`config.mk`:
```
export PLATFORM = asap7
export DESIGN_NAME = fetch_decode_unit_flat
export DESIGN_NICKNAME = d
export VERILOG_FILES = /design/src/rtl/fetch_decode_unit_pkg.sv /design/src/rtl/fetch_decode_unit_if.sv /design/src/rtl/fetch_decode_unit_instr_field_decode.sv /design/src/rtl/fetch_decode_unit.sv /design/src/flat_wrapper.sv
export SDC_FILE = /design/constraint.sdc
export NUM_CORES = 1
export LEC_CHECK = 0
export ABC_AREA = 1
export BUFFER_PORTS_ARGS = -buffer_cell BUFx2_ASAP7_75t_R
export CAP_MARGIN = 25
export CORE_MARGIN = 1
export CORE_UTILIZATION = 35
export CORNER = TC
export DETAILED_ROUTE_END_ITERATION = 8
export GPL_ROUTABILITY_DRIVEN = 0
export PLACE_DENSITY = 0.66
export SYNTH_ARGS = -nofsm -noshare
export SYNTH_HDL_FRONTEND = slang
export SYNTH_SLANG_ARGS = --single-unit
```
`constraint.sdc`:
```
# times in ps, capacitances in fF
create_clock -name clk -period 295 [get_ports clk]
set_input_delay 59 -clock clk [delete_from_list [all_inputs] [get_ports clk]]
set_output_delay 59 -clock clk [all_outputs]
set_load 3 [all_outputs]
```
`src/rtl/fetch_decode_unit_pkg.sv`:
```
// Shared instruction-format definitions for the fetch/decode front end,
// the control FSM, the ALU and the trace monitor.
package fetch_decode_unit_pkg;

  localparam int INSTR_W = 32;
  localparam int OP_MSB  = 31;
  localparam int OP_LSB  = 28;
  localparam int RI_BIT  = 27;
  localparam int RD_MSB  = 26;
  localparam int RD_LSB  = 23;
  localparam int RS_MSB  = 22;
  localparam int RS_LSB  = 19;
  localparam int RT_MSB  = 18;
  localparam int RT_LSB  = 15;
  localparam int IMM_MSB = 14;
  localparam int IMM_W   = 16;

  // op_type encodings shared with the control FSM and ALU.
  typedef enum logic [3:0] {
    OP_ALU    = 4'h0,
    OP_LOAD   = 4'h1,
    OP_STORE  = 4'h2,
    OP_BRANCH = 4'h3,
    OP_JUMP   = 4'h4,
    OP_NOP    = 4'hF
  } op_type_e;

  typedef enum logic {
    FETCH_IDLE = 1'b0,
    FETCH_REQ  = 1'b1
  } fetch_state_e;

  typedef struct packed {
    logic [3:0]       op_type;
    logic             reg_imm;
    logic [3:0]       rd;
    logic [3:0]       rs;
    logic [3:0]       rt;
    logic [IMM_W-1:0] imm;
  } instr_fields_t;

  // Sign-extend the raw immediate field (bits IMM_MSB..0) to IMM_W bits.
  function automatic logic [IMM_W-1:0] sext_imm(input logic [IMM_MSB:0] raw);
    return {{(IMM_W-IMM_MSB-1){raw[IMM_MSB]}}, raw};
  endfunction

endpackage

```
`src/rtl/fetch_decode_unit_if.sv`:
```
// Instruction-memory request/acknowledge bus.
interface fetch_decode_unit_if #(
  parameter int ADDR_W = 8
) ();
  logic              req;
  logic [ADDR_W-1:0] addr;
  logic              ack;
  logic [31:0]       rdata;

  modport master (output req, output addr, input ack, input rdata);
  modport slave  (input req, input addr, output ack, output rdata);
endinterface

```
`src/rtl/fetch_decode_unit_instr_field_decode.sv`:
```
// Purely combinational split of an instruction word into its fields.
module instr_field_decode
  import fetch_decode_unit_pkg::*;
(
  input  logic [INSTR_W-1:0] ir,
  output instr_fields_t      fields
);

  // Field extraction; immediate is sign-extended from its top bit.
  always_comb begin
    fields.op_type = ir[OP_MSB:OP_LSB];
    fields.reg_imm = ir[RI_BIT];
    fields.rd      = ir[RD_MSB:RD_LSB];
    fields.rs      = ir[RS_MSB:RS_LSB];
    fields.rt      = ir[RT_MSB:RT_LSB];
    fields.imm     = sext_imm(ir[IMM_MSB:0]);
  end

endmodule

```
`src/rtl/fetch_decode_unit.sv`:
```
// Instruction fetch with req/ack memory handshake, timeout abort, PC
// ownership (post-increment / branch load) and IR field decode.
module fetch_decode_unit
  import fetch_decode_unit_pkg::*;
#(
  parameter int ADDR_W  = 8,
  parameter int TIMEOUT = 15
) (
  input  logic                clk,
  input  logic                rst_n,
  input  logic                fetch_req,
  input  logic                pc_write,
  input  logic [ADDR_W-1:0]   pc_target,
  fetch_decode_unit_if.master imem,
  output logic                busy,
  output logic                instr_valid,
  output logic                fetch_err,
  output logic [ADDR_W-1:0]   pc_out,
  output logic [3:0]          op_type,
  output logic                reg_imm,
  output logic [3:0]          rd,
  output logic [3:0]          rs,
  output logic [3:0]          rt,
  output logic [IMM_W-1:0]    imm
);

  // Counter value on the last REQ cycle before the request is abandoned.
  localparam logic [7:0] TIMEOUT_LAST = 8'(TIMEOUT - 1);

  fetch_state_e      state_q, state_d;
  logic [ADDR_W-1:0] pc_q;
  logic [ADDR_W-1:0] pending_q;
  logic              pending_valid_q;
  logic [7:0]        cnt_q;
  logic [INSTR_W-1:0] ir_q;
  logic              instr_valid_q;
  logic              fetch_err_q;
  logic              accept;
  logic              load_ir;
  logic              abort;
  instr_fields_t     fields;

  // Next-state and per-cycle control strobes.
  always_comb begin
    // NOTE: every always_comb output gets a default first so no path
    // through the case can leave it unassigned and infer a latch.
    state_d = state_q;
    accept  = 1'b0;
    load_ir = 1'b0;
    abort   = 1'b0;
    unique case (state_q)
      FETCH_IDLE: begin
        if (fetch_req) begin
          accept  = 1'b1;
          state_d = FETCH_REQ;
        end
      end
      FETCH_REQ: begin
        // An ack on the final counted cycle still wins over the timeout.
        if (imem.ack) begin
          load_ir = 1'b1;
          state_d = FETCH_IDLE;
        end else if (cnt_q == TIMEOUT_LAST) begin
          abort   = 1'b1;
          state_d = FETCH_IDLE;
        end
      end
      default: state_d = FETCH_IDLE;
    endcase
  end

  // State register.
  always_ff @(posedge clk or negedge rst_n) begin
    // NOTE: sequential state uses non-blocking assignment so every
    // register samples the pre-edge values of its neighbours.
    if (!rst_n) state_q <= FETCH_IDLE;
    else        state_q <= state_d;
  end

  // PC, deferred branch target and timeout counter.
  always_ff @(posedge clk or negedge rst_n) begin
    if (!rst_n) begin
      pc_q            <= '0;
      pending_q       <= '0;
      pending_valid_q <= 1'b0;
      cnt_q           <= '0;
    end else if (state_q == FETCH_IDLE) begin
      cnt_q           <= '0;
      pending_valid_q <= 1'b0;
      if (pc_write) pc_q <= pc_target;
    end else if (load_ir || abort) begin
      // Request ends: apply the newest branch target, else increment on success.
      cnt_q           <= '0;
      pending_valid_q <= 1'b0;
      if (pc_write)             pc_q <= pc_target;
      else if (pending_valid_q) pc_q <= pending_q;
      else if (load_ir)         pc_q <= pc_q + 1'b1;
    end else begin
      // Request outstanding: PC frozen so imem_addr stays stable.
      cnt_q <= cnt_q + 8'd1;
      if (pc_write) begin
        pending_q       <= pc_target;
        pending_valid_q <= 1'b1;
      end
    end
  end

  // Instruction register, valid flag and timeout error pulse.
  always_ff @(posedge clk or negedge rst_n) begin
    if (!rst_n) begin
      ir_q          <= '0;
      instr_valid_q <= 1'b0;
      fetch_err_q   <= 1'b0;
    end else begin
      fetch_err_q <= abort;
      if (accept) instr_valid_q <= 1'b0;
      if (load_ir) begin
        ir_q          <= imem.rdata;
        instr_valid_q <= 1'b1;
      end
    end
  end

  instr_field_decode u_decode (
    .ir     (ir_q),
    .fields (fields)
  );

  assign imem.req    = (state_q == FETCH_REQ);
  assign imem.addr   = pc_q;
  assign busy        = (state_q == FETCH_REQ);
  assign instr_valid = instr_valid_q;
  assign fetch_err   = fetch_err_q;
  assign pc_out      = pc_q;
  assign op_type     = fields.op_type;
  assign reg_imm     = fields.reg_imm;
  assign rd          = fields.rd;
  assign rs          = fields.rs;
  assign rt          = fields.rt;
  assign imm         = fields.imm;

endmodule

```
`src/flat_wrapper.sv`:
```
// flat-port wrapper written by rule: the top's interface ports become plain ports
module fetch_decode_unit_flat import fetch_decode_unit_pkg::*;
#(
  parameter int ADDR_W  = 8,
  parameter int TIMEOUT = 15
)
  (clk, rst_n, fetch_req, pc_write, pc_target, busy, instr_valid, fetch_err, pc_out, op_type, reg_imm, rd, rs, rt, imm, imem_req, imem_addr, imem_ack, imem_rdata);
  fetch_decode_unit_if #(.ADDR_W(ADDR_W)) imem_i ();
  input  logic clk;
  input  logic rst_n;
  input  logic fetch_req;
  input  logic pc_write;
  input  logic [ADDR_W-1:0] pc_target;
  output logic busy;
  output logic instr_valid;
  output logic fetch_err;
  output logic [ADDR_W-1:0] pc_out;
  output logic [3:0] op_type;
  output logic reg_imm;
  output logic [3:0] rd;
  output logic [3:0] rs;
  output logic [3:0] rt;
  output logic [IMM_W-1:0] imm;
  output wire logic [$bits(imem_i.req)-1:0] imem_req;
  output wire logic [$bits(imem_i.addr)-1:0] imem_addr;
  input wire logic [$bits(imem_i.ack)-1:0] imem_ack;
  input wire logic [$bits(imem_i.rdata)-1:0] imem_rdata;
  assign imem_req = imem_i.req;
  assign imem_addr = imem_i.addr;
  assign imem_i.ack = imem_ack;
  assign imem_i.rdata = imem_rdata;
  fetch_decode_unit #(.ADDR_W(ADDR_W), .TIMEOUT(TIMEOUT)) u_core (.clk(clk), .rst_n(rst_n), .fetch_req(fetch_req), .pc_write(pc_write), .pc_target(pc_target), .imem(imem_i), .busy(busy), .instr_valid(instr_valid), .fetch_err(fetch_err), .pc_out(pc_out), .op_type(op_type), .reg_imm(reg_imm), .rd(rd), .rs(rs), .rt(rt), .imm(imm));
endmodule
```
## After elaboration in Yosys (flattened, before gate mapping)

Index checks and enable logic that the tools add are counted.

- $add $sub $neg: 2
- Equal/unequal tests: 4
- Muxes and demuxes: 23
- Bitwise gates (word level): 2
- Reduce and logical (&&, ||, !) cells: 5

Operators with widths:

| kind | count |
|---|---|
| $mux W8 | 8 |
| $add A8 B1 Y8 const B | 2 |
| $mux W1 | 14 |
| $eq A8 B4 Y1 const B | 1 |
| $reduce_and A3 Y1 | 2 |
| $ne A4 B2 Y1 const B | 1 |
| $reduce_bool A2 Y1 | 2 |
| $ne A3 B3 Y1 const B | 1 |
| $ne A2 B2 Y1 const B | 1 |
| $not A1 Y1 | 2 |
| $pmux W1 S2 | 1 |
| $logic_or A1 B1 Y1 | 1 |

- Bits in registers: 60
- Logic and storage cells: 44

## Depth between registers and ports, before layout

Gate-level depths: netlist of the first run.

- Depth in word-level cells: 7
- Mapped depth: 9
- Mapped depth without buffers: 8

## Cells and area by module

Synthesis of the first run repeated with hierarchy kept, for this count alone.

- Cells, all modules: 380
- Area total of the unflattened synthesis: 49.149 um^2

Modules (own cells, without submodules):

| module | instances | cells an instance | area each (um^2) | sequential area each (um^2) |
|---|---|---|---|---|
| fetch_decode_unit | 1 | 347 | 46.743 | 22.745 |
| instr_field_decode | 1 | 33 | 2.406 | 0.000 |

## Least setup slack after synthesis of the first run

Ideal clock, no wire load.

- Kind: register to register
- From: reg u_core.cnt_q[0]
- To: reg u_core.pending_q[6]
- Arrival time: 244.2 ps
- Data required time: 276.2 ps
- Path slack: 32.0 ps
- Cell stages (with the launch flop): 10
- Buffers on the path: 1
- Clock period less this slack: 263.0 ps
- Path through: DFFASRHQNx1 > INVx2 > NOR2x2 > NAND2x2 > NOR2x2 > NOR2x2 > NAND2x2 > BUFx3 > NAND2x1 > OA21x2

- Cells in the longest elaborated chain, start to end: 7

RTL lines:

| element | RTL line | source |
|---|---|---|
| start, declared | fetch_decode_unit.sv:34 | `logic [7:0] cnt_q;` |
| start signal, assigned | fetch_decode_unit.sv:100 | `cnt_q <= cnt_q + 8'd1;` |
| $eq A8 B4 Y1 | fetch_decode_unit.sv:63 | `end else if (cnt_q == TIMEOUT_LAST) begin` |
| $mux W1 | fetch_decode_unit.sv:63 |  |
| $mux W1 | fetch_decode_unit.sv:60 | `if (imem.ack) begin` |
| $mux W1 | fetch_decode_unit.sv:51 | `unique case (state_q)` |
| $logic_or A1 B1 Y1 | fetch_decode_unit.sv:91 | `end else if (load_ir \|\| abort) begin` |
| $not A1 Y1 (no line) | -- |  |
| $reduce_and A3 Y1 (no line) | -- |  |
| end signal, assigned | fetch_decode_unit.sv:102 | `pending_q <= pc_target;` |
| end, declared | fetch_decode_unit.sv:32 | `logic [ADDR_W-1:0] pending_q;` |

No other way between the ends.
A chain may end at the register's enable or synchronous reset.

## Worst setup path in the final report of the first run

- From: reg u_core.state_q, in the netlist u_core.busy
- To: out busy

RTL lines:

| element | RTL line | source |
|---|---|---|
| start, declared | fetch_decode_unit.sv:30 | `fetch_state_e state_q, state_d;` |
| start signal, assigned | fetch_decode_unit.sv:77 | `else state_q <= state_d;` |
| end, declared | flat_wrapper.sv:14 | `output logic busy;` |

No word-level cell between the ends.

==> metrics, run 1 <==
Worst-Skew Late Latency 61 ps; Clock Path Buffers 2; setup violators final 0; GRT overflow 0; Synth cell types 22; Synth top cells by count DFFASRHQNx1, INVx1, AO21x1, AND3x1, NAND2x1; Post-DP HPWL 722 um; Die Ht 13.5 um; Crit Path Class register to output pin; asr flop ratio synth 100%; Core Box Area 130 sq um; internal cell power 0.000504 W; clock power share 25.8%; Critical Path Fanout Max 34; number of remaining DRC errors 0; Setup crit start kind register; WL M4 99 um; Comb power frac 37.7%; hold slack final 15.3 ps; Cell Pwr Density 13200 nW/um^2; fin nets 544; number of global-route vias before repair 3317; layout cell share with drive strength beyond 1 32.3%; FF-to-FF setup slack 26 ps; Compound-Gate Fraction of Synth Area 19.1%; LEAKAGE 39.1 nW; Slew Viols, Final 0; clock sink total 60; Rows 42; TritonCTS clock tree done; crit-path cells INVx2 > BUFx10 > BUFx2; crit path max-delay cell type DFFASRHQNx1; vias per cell 5.87; clk root buf BUFx4; post-synthesis cell count 343; Worst Path Required 236 ps; # Max-Cap Violations 0; M3 Wirelength 439 um; Worst path top cell family by delay buffers and inverters; worst hold path class primary input to asynchronous set/reset pin; Critical Path AT 224 ps; placed cell areas 57.7 sq um; largest family of logic cells by synthesized area simple AND/OR/NAND/NOR gates; final period utilization 95.8%; Critical Path Sink Type output pin; Worst slew margin 64.6%; xor and xnor area share after synthesis 0%; unrepaired setup endpoints after global routing no; maximum clock frequency 3540 MHz; first-pass GRT wire length 1540 um; final hold vios 0; synthesis-to-finish area growth 29.3%; wire length on M2 355 um; Synth area leader DFFASRHQNx1; DIE AREA 183 sq um; largest net degree at the start of global routing 61; htree depth 3; IR drop worst, VDD 3990 uV; final WL 954 um; dominant cells by area after synthesis DFFASRHQNx1, AO21x1, AND3x1; Sw Ratio 36.6%; setup_tns 0 ps; Mapped Avg Cell Area 0.135 sq um; WP buf/inv 3; Crit path largest cell delay 72 ps; clock-pin slew on the worst setup and hold paths 20 ps; Reg power frac 36.5%; Post-Syn Area 46.4 sq um; die span in x 13.5 um; DRT iter0 DRCs 56; Yosys reg bits 60; synth warn 1; Slew @ Worst Pin 113 ps; ANT nets after route 0; fin area 60.0 sq um; run status finished clean; port buffer count 97; Post-synth top flop DFFASRHQNx1; CTS Hold Buffers Added 0; Vias 3451; Yosys top cell area share 49.0%; Initial Util 35.8%; sequential share of the synthesized area 49.0%; Ports 98; GRT Util Overall 6.67%; post-synthesis simple-gate area fraction 21.8%; post-DR wirelength/cell 1.62 um; number of diodes 0; Pre-antenna DRT Iters 3; Tmin final 283 ps; final setup skew 3.48 ps; Switch Pwr 0.000290 W; total CTS buffers 9; synthesized-area fraction occupied by adder cells 0%
logic make-up after synthesis:
group / Yosys count
and+or+nand+nor: 106
buffers and inverters: 89
AOI/OAI and AO/OA: 87
DFF: 60
other: 1
through the flow:
stage | utilization [%] | worst slack, ps | cells | total power (W)
2_1_floorplan | - | 32.0 | 402 | 0.000509
3_3_place_gp | 44.4 | 35.8 | 569 | 0.000590
3_5_place_dp | 44.4 | 29.5 | 569 | 0.000593
4_1_cts | 46.0 | 0.650 | 585 | 0.000797
5_1_grt | 46.2 | 0.480 | 588 | 0.000825
6_report | 46.2 | 12.4 | 588 | 0.000794
registers in the layout, indices dropped and copies added (netlist names):
name and count:
u_core.busy 1, u_core.imem.addr 8, u_core.instr_valid 1, u_core.ir_q 32, u_core.pending_valid_q 1, u_core.fetch_err 1, u_core.cnt_q 8, u_core.pending_q 8
timing repair:
action	in CTS	in global routing
pin swaps	0	0
endpoints found under the setup margin	2	2
setup buffers	0	3
resized for setup	4	1
final timing paths:
| check | from | to | cells past startpoint |
|---|---|---|---|
| hold reg to reg | u_core.imem.addr[2]$_DFFE_PN0P_ | u_core.imem.addr[2]$_DFFE_PN0P_ | 1 |
| max in group asynchronous | rst_n | u_core.ir_q[5]$_DFFE_PN0P_ | 2 |
| setup reg to reg | u_core.cnt_q[0]$_DFF_PN0_ | u_core.pending_q[2]$_DFFE_PN0P_ | 8 |
| hold / removal | rst_n | u_core.imem.addr[7]$_DFFE_PN0P_ | 2 |
| min in group clk | fetch_req | u_core.busy$_DFF_PN0_ | 3 |
| setup / recovery | u_core.busy$_DFF_PN0_ | busy | 3 |
cell type report:
type                       instances  area [sq um]
fill                             686          69.8
timing repair buffer             109          8.30
clock inverter                     2         0.160
tap                               84          2.45
inverter                          66          2.97
sequential                        60          22.7
clock buffer                      14          1.82
multi-input combinational        193          19.0
tie                               60          2.62
power groups by stage:
stage          combinational (W)  sequential, W  clock (W)
2_1_floorplan           0.000217       0.000292          0
3_3_place_gp            0.000295       0.000295          0
3_5_place_dp            0.000297       0.000296          0
4_1_cts                 0.000299       0.000290   0.000208
5_1_grt                 0.000316       0.000293   0.000216
6_report                0.000299       0.000290   0.000205
routing by layer:
layer / global-route usage (%) / share of wire (%)
M3: 12.5 / 46
M5: 2.95 / 6.3
M4: 3.25 / 10
M2: 14.2 / 37
M7: 0 / 0
M6: 0 / 0
cells in the final DEF, fill, tap and decap left out, drive strengths merged, types with 11 or more instances in the layout:
cell	instances
OA21	12
DFFASRHQN	60
AND2	11
INV	68
BUF	123
OAI21	15
AOI21	16
AO21	41
AND3	37
NOR2	24
NAND2	29
TIEHI	60
Note: power is estimated with default switching activity, not from simulation.
==> run 2: changes to the inputs <==
Settings changed: SYNTH_HIERARCHICAL set to 1, SYNTH_MINIMUM_KEEP_SIZE set to 0.
==> metrics, run 2 <==
run status finished clean; setup_tns 0 ps; maximum clock frequency 3560 MHz; Top reg by flops u_core/ir_q; Core Box Area 137 sq um; Rows 43; Synth area leader DFFASRHQNx1; Crit Path Class register to output pin; commonest non-fill, non-tap cells in the layout BUFx2, INVx1, DFFASRHQNx1, TIEHIx1, AO21x1; clock-pin slew on the worst setup and hold paths 20 ps; GRT Util Overall 6.14%; dpl ws 15.9 ps; most frequent cell after synthesis INVx1; post-synthesis cell count 380; Mapped Avg Cell Area 0.129 sq um; Slew Viols, Final 0; number of remaining DRC errors 0; Initial Util 36.0%; final hold vios 0; largest family of logic cells by synthesized area simple AND/OR/NAND/NOR gates; # Max-Cap Violations 0; synthesized-area fraction occupied by adder cells 0%; Die Ht 13.9 um; LEAKAGE 38.2 nW; CTS Hold Buffers Added 0; Setup crit start kind register; Worst-Skew Late Latency 60 ps; Post-synth top flop DFFASRHQNx1; synthesis-to-finish area growth 22.1%; DIE AREA 192 sq um; Yosys reg bits 60; final WL 929 um; post-DR wirelength/cell 1.57 um; Pre-antenna DRT Iters 3; final period utilization 95.3%; total CTS buffers 9; final setup skew 3.51 ps; number of global-route vias before repair 3344; Power Total 0.000821 W; Vias 3364; setup violators final 0; worst hold path class primary input to asynchronous set/reset pin; post-synthesis simple-gate area fraction 22.0%; asr flop ratio synth 100%; Critical Path Sink Type output pin; most common cell after layout, fill and taps aside BUFx2; xor and xnor area share after synthesis 0.326%; Slew @ Worst Pin 141 ps; synth warn 34; Final Util 43.9%; Critical Path AT 222 ps; fin worst setup slack 13.9 ps; ANT nets after route 0; htree depth 3; Post-DP HPWL 713 um; Synth cell types 25; Compound-Gate Fraction of Synth Area 16.0%; unrepaired setup endpoints after global routing no; largest net degree at the start of global routing 61; vias per cell 5.67; dominant cells by area after synthesis DFFASRHQNx1, BUFx2, AO21x1; fin nets 547; Worst Path Required 236 ps; number of diodes 0; clock sink total 60; Worst slew margin 56.0%; layout cell share with drive strength beyond 1 29.8%; Post-Layout Cell Count 593; Ports 98; Cell Pwr Density 13700 nW/um^2; max reg flops 32; Clock Path Buffers 2; die span in x 13.9 um; port buffer count 97; Yosys top cell area share 46.3%; IR drop worst, VDD 3150 uV; DRT iter0 DRCs 35; dpl cells 576; first-pass GRT wire length 1550 um; sequential share of the synthesized area 46.3%; TritonCTS clock tree done; clk root buf BUFx4; Tmin final 281 ps; GRT overflow 0; Post-Syn Area 49.1 sq um; Critical Path Fanout Max 10; Synth top cells by count INVx1, DFFASRHQNx1, BUFx2, AO21x1, AND3x1
## run 2: cell count changes after synthesis, moves of 4 or more
cell,change
NOR3x1,+5
NAND2x1,-5
INVx2,-5
AND2x2,-4
INVx1,+6
BUFx2,+33
NOR2x1,+14
## run 2: path summary, 6_finish.rpt
check                      slack [ps]                              end                             from  cells after the start
hold / removal                     11  u_core/imem.addr[2]$_DFFE_PN0P_                            rst_n                      2
setup / recovery                   14                         imem_req            u_core/busy$_DFF_PN0_                      4
hold reg to reg                    60  u_core/pending_q[1]$_DFFE_PN0P_  u_core/pending_q[1]$_DFFE_PN0P_                      1
min in group clk                   20  u_core/pending_q[5]$_DFFE_PN0P_                     pc_target[5]                      3
max in group asynchronous         233      u_core/ir_q[30]$_DFFE_PN0P_                            rst_n                      2
setup reg to reg                   20  u_core/pending_q[1]$_DFFE_PN0P_        u_core/cnt_q[0]$_DFF_PN0_                      7
## run 2: logic make-up (layout without fill, tap and decap cells)
logic type	after synthesis	after routing
and+or+nand+nor	113	113
buffers and inverters	126	194
xor gates and xnor gates	1	1
AOI/OAI and AO/OA	79	79
other	1	60
DFF	60	60
## run 2: layout make-up
| type | instances | area, sq um |
|---|---|---|
| clock inverters | 2 | 0.146 |
| clock buffers | 14 | 1.78 |
| tie cells | 60 | 2.62 |
| inverters | 68 | 3.02 |
| flip-flops and latches | 60 | 22.7 |
| fillers | 731 | 76.6 |
| multi-input cells | 193 | 18.8 |
| well taps | 86 | 2.51 |
| repair buffers | 110 | 8.38 |
## run 2: report_power, final
part / internal [W] / switching, W
clock: 0.000114 / 0.0000866
sequential: 0.000264 / 0.0000256
combinational: 0.000134 / 0.000198
## run 2: stage by stage
step | hold WS (ps) | cell area [sq um]
6_report | 10.9 | 60.0
3_5_place_dp | 60.7 | 58.0
4_1_cts | 18.3 | 59.9
3_3_place_gp | 58.2 | 58.0
5_1_grt | 17.1 | 60.0
2_1_floorplan | 37.8 | 51.7
## run 2: critical path, cell delays in order, from the launching register on
cell,delay [ps]
DFFASRHQNx1,64
BUFx3,28
INVx1,19
BUFx6f,25
BUFx2,25
## run 2: routing by layer
| layer | routed length, um | share of wire [%] | global-route usage (%) |
|---|---|---|---|
| M5 | 34 | 3.7 | 2.46 |
| M3 | 404 | 43 | 10.5 |
| M4 | 118 | 13 | 3.45 |
| M7 | 0 | 0 | 0 |
| M6 | 0 | 0 | 0 |
| M2 | 371 | 40 | 14.1 |
## run 2: what timing repair did
item | in CTS | in global routing
endpoints found under the setup margin | 0 | 2
resized for setup | 0 | 1
setup buffers | 0 | 1
endpoints found under the hold margin | 0 | 0
==> run 3: changes to the inputs <==
Settings changed: ABC_AREA 1 to unset, PLACE_DENSITY 0.66 to 0.58.
==> metrics, run 3 <==
WP buf/inv 0; Synth area leader DFFASRHQNx1; Final Util 44.2%; clock-pin slew on the worst setup and hold paths 20 ps; unrepaired setup endpoints after global routing no; Worst-Skew Late Latency 62 ps; DIE AREA 181 sq um; total CTS buffers 9; die span in x 13.5 um; Yosys reg bits 60; Synth top cells by count DFFASRHQNx1, INVx1, BUFx2, AND3x1, AO21x1; IR drop worst, VDD 3930 uV; final hold vios 0; post-DR wirelength/cell 1.70 um; GRT overflow 0; Power Total 0.000782 W; Critical R2R Capture u_core/imem.addr[4]$_DFFE_PN0P_; Vias 3304; depth of the most critical reg-to-reg path 5; Compound-Gate Fraction of Synth Area 16.7%; crit-path cells OR2x2 > OR5x1 > AOI22x1 > OA211x2 > AO21x2; dominant cells by area after synthesis DFFASRHQNx1, AND3x1, AO21x1; post-synthesis simple-gate area fraction 16.0%; most frequent cell after synthesis DFFASRHQNx1; port buffer count 97; setup violators final 0; Core Box Area 129 sq um; largest net degree at the start of global routing 61; synth warn 34; # Max-Cap Violations 0; Post-synth top flop DFFASRHQNx1; number of global-route vias before repair 3061; Mapped Avg Cell Area 0.133 sq um; FF-to-FF setup slack 18 ps; commonest non-fill, non-tap cells in the layout BUFx2, DFFASRHQNx1, TIEHIx1, INVx1; Post-Syn Area 46.0 sq um; Ports 98; Crit Path Class register to register; CTS Hold Buffers Added 0; number of remaining DRC errors 0; TritonCTS clock tree done; reg2reg start u_core/cnt_q[2]$_DFF_PN0_; synthesized-area fraction occupied by adder cells 0%; Pre-antenna DRT Iters 4; Top reg by flops u_core/ir_q; final period utilization 93.8%; Clock Path Buffers 2; Yosys top cell area share 49.5%; final setup skew 4.25 ps; Slew @ Worst Pin 111 ps; fin nets 515; most common cell after layout, fill and taps aside BUFx2; ANT nets after route 0; first-pass GRT wire length 1480 um; htree depth 3; layout filler cell count 685; Cell Pwr Density 13700 nW/um^2; number of diodes 0; worst hold path class primary input to asynchronous set/reset pin; Crit path largest cell delay 65 ps; final WL 950 um; Worst slew margin 65.5%; run status finished clean; Die Ht 13.5 um; Worst path top cell family by delay compound AO/OA/AOI/OAI gates; maximum clock frequency 3610 MHz; layout cell share with drive strength beyond 1 33.8%; LEAKAGE 37.6 nW; Slew Viols, Final 0; Worst Path Required 339 ps; crit path max-delay cell type DFFASRHQNx1; Tmin final 277 ps; xor and xnor area share after synthesis 2.09%; clock sink total 60; max reg flops 32; sequential share of the synthesized area 49.5%; largest family of logic cells by synthesized area compound AO/OA/AOI/OAI gates; GRT Util Overall 6.57%; Critical Path Fanout Max 9; clk root buf BUFx4; Initial Util 35.6%; Post-DP HPWL 681 um; Rows 42; vias per cell 5.92; DRT iter0 DRCs 73; setup_tns 0 ps; synthesis-to-finish area growth 24.2%; Synth cell types 27; Setup crit start kind register; Critical Path Sink Type register; asr flop ratio synth 100%; Critical Path AT 321 ps; post-synthesis cell count 345
run 3: cell count changes in the layout (fill, tap and decap cells not counted), moves of 6 or more:
cell | previous run | this run
AOI21x1 | 14 | 3
NOR2x1 | 34 | 5
OA211x2 | 0 | 6
AO21x1 | 42 | 48
AND3x1 | 37 | 48
INVx1 | 66 | 57
NOR3x1 | 7 | 0
NAND2x1 | 20 | 11
run 3: timing repair:
item / 4_1_cts / 5_1_grt
gates resized for setup: 1 / 3
setup buffers: 1 / 0
endpoints found under the hold margin: 0 / 0
setup endpoints to repair: 2 / 2
gates cloned: 0 / 0
run 3: kinds of logic (layout without fill, tap and decap cells):
kind of cell / Yosys count / after routing
buffers and inverters: 118 / 188
and+or+nand+nor: 82 / 82
AOI/OAI and AO/OA: 78 / 78
DFF: 60 / 60
xor gates and xnor gates: 6 / 6
other: 1 / 60
run 3: area by class of cell:
class | instances | area (sq um) | area share [%]
clock buffers | 15 | 1.90 | 3.32
inverters | 58 | 2.55 | 4.47
multi-input cells | 166 | 16.0 | 28.0
flip-flops and latches | 60 | 22.7 | 39.8
well taps | 84 | 2.45 | 4.29
tie cells | 60 | 2.62 | 4.60
repair buffers | 115 | 8.82 | 15.4
run 3: worst max path at each step:
stage / startpoint / endpoint / slack, ps / cells past startpoint
finish: u_core/cnt_q[2]$_DFF_PN0_ / u_core/imem.addr[4]$_DFFE_PN0P_ / 18 / 5
global route: u_core/busy$_DFF_PN0_ / busy / 9 / 3
CTS: u_core/busy$_DFF_PN0_ / busy / 2 / 3
detailed placement: u_core/cnt_q[2]$_DFF_PN0_ / u_core/imem.addr[2]$_DFFE_PN0P_ / 20 / 5
global placement: u_core/cnt_q[2]$_DFF_PN0_ / u_core/imem.addr[4]$_DFFE_PN0P_ / 21 / 5
floorplan: u_core/cnt_q[3]$_DFF_PN0_ / u_core/imem.addr[5]$_DFFE_PN0P_ / 32 / 5
run 3: per-stage QoR:
stage / std cells / hold WS (ps) / instance area [sq um] / setup slack (ps)
2_1_floorplan: 404 / 37.8 / 48.6 / 32.2
3_3_place_gp: 542 / 59.5 / 55.0 / 21.2
3_5_place_dp: 542 / 59.7 / 55.0 / 20.3
4_1_cts: 558 / 14.9 / 57.1 / 2.09
5_1_grt: 558 / 11.7 / 57.1 / 9.31
6_report: 558 / 15.7 / 57.1 / 18.3
run 3: power by group:
group | total [W] | leakage (nW) | internal [W] | switching [W]
registers | 0.000285 | 10.1 | 0.000262 | 0.0000231
clock network | 0.000202 | 2.40 | 0.000117 | 0.0000847
logic | 0.000296 | 25.1 | 0.000132 | 0.000164
run 3: routing by layer:
| metal | vias up | GRT usage, % | share of wire (%) | routed length (um) |
|---|---|---|---|---|
| M1 | 1265 | - | - | - |
| M2 | 1772 | 14.7 | 39 | 373 |
| M3 | 203 | 11.9 | 45 | 429 |
| M4 | 64 | 2.55 | 9.6 | 91 |
| M5 | 0 | 3.50 | 5.7 | 54 |
| M6 | 0 | 0 | 0 | 0 |
| M7 | - | 0 | 0 | 0 |
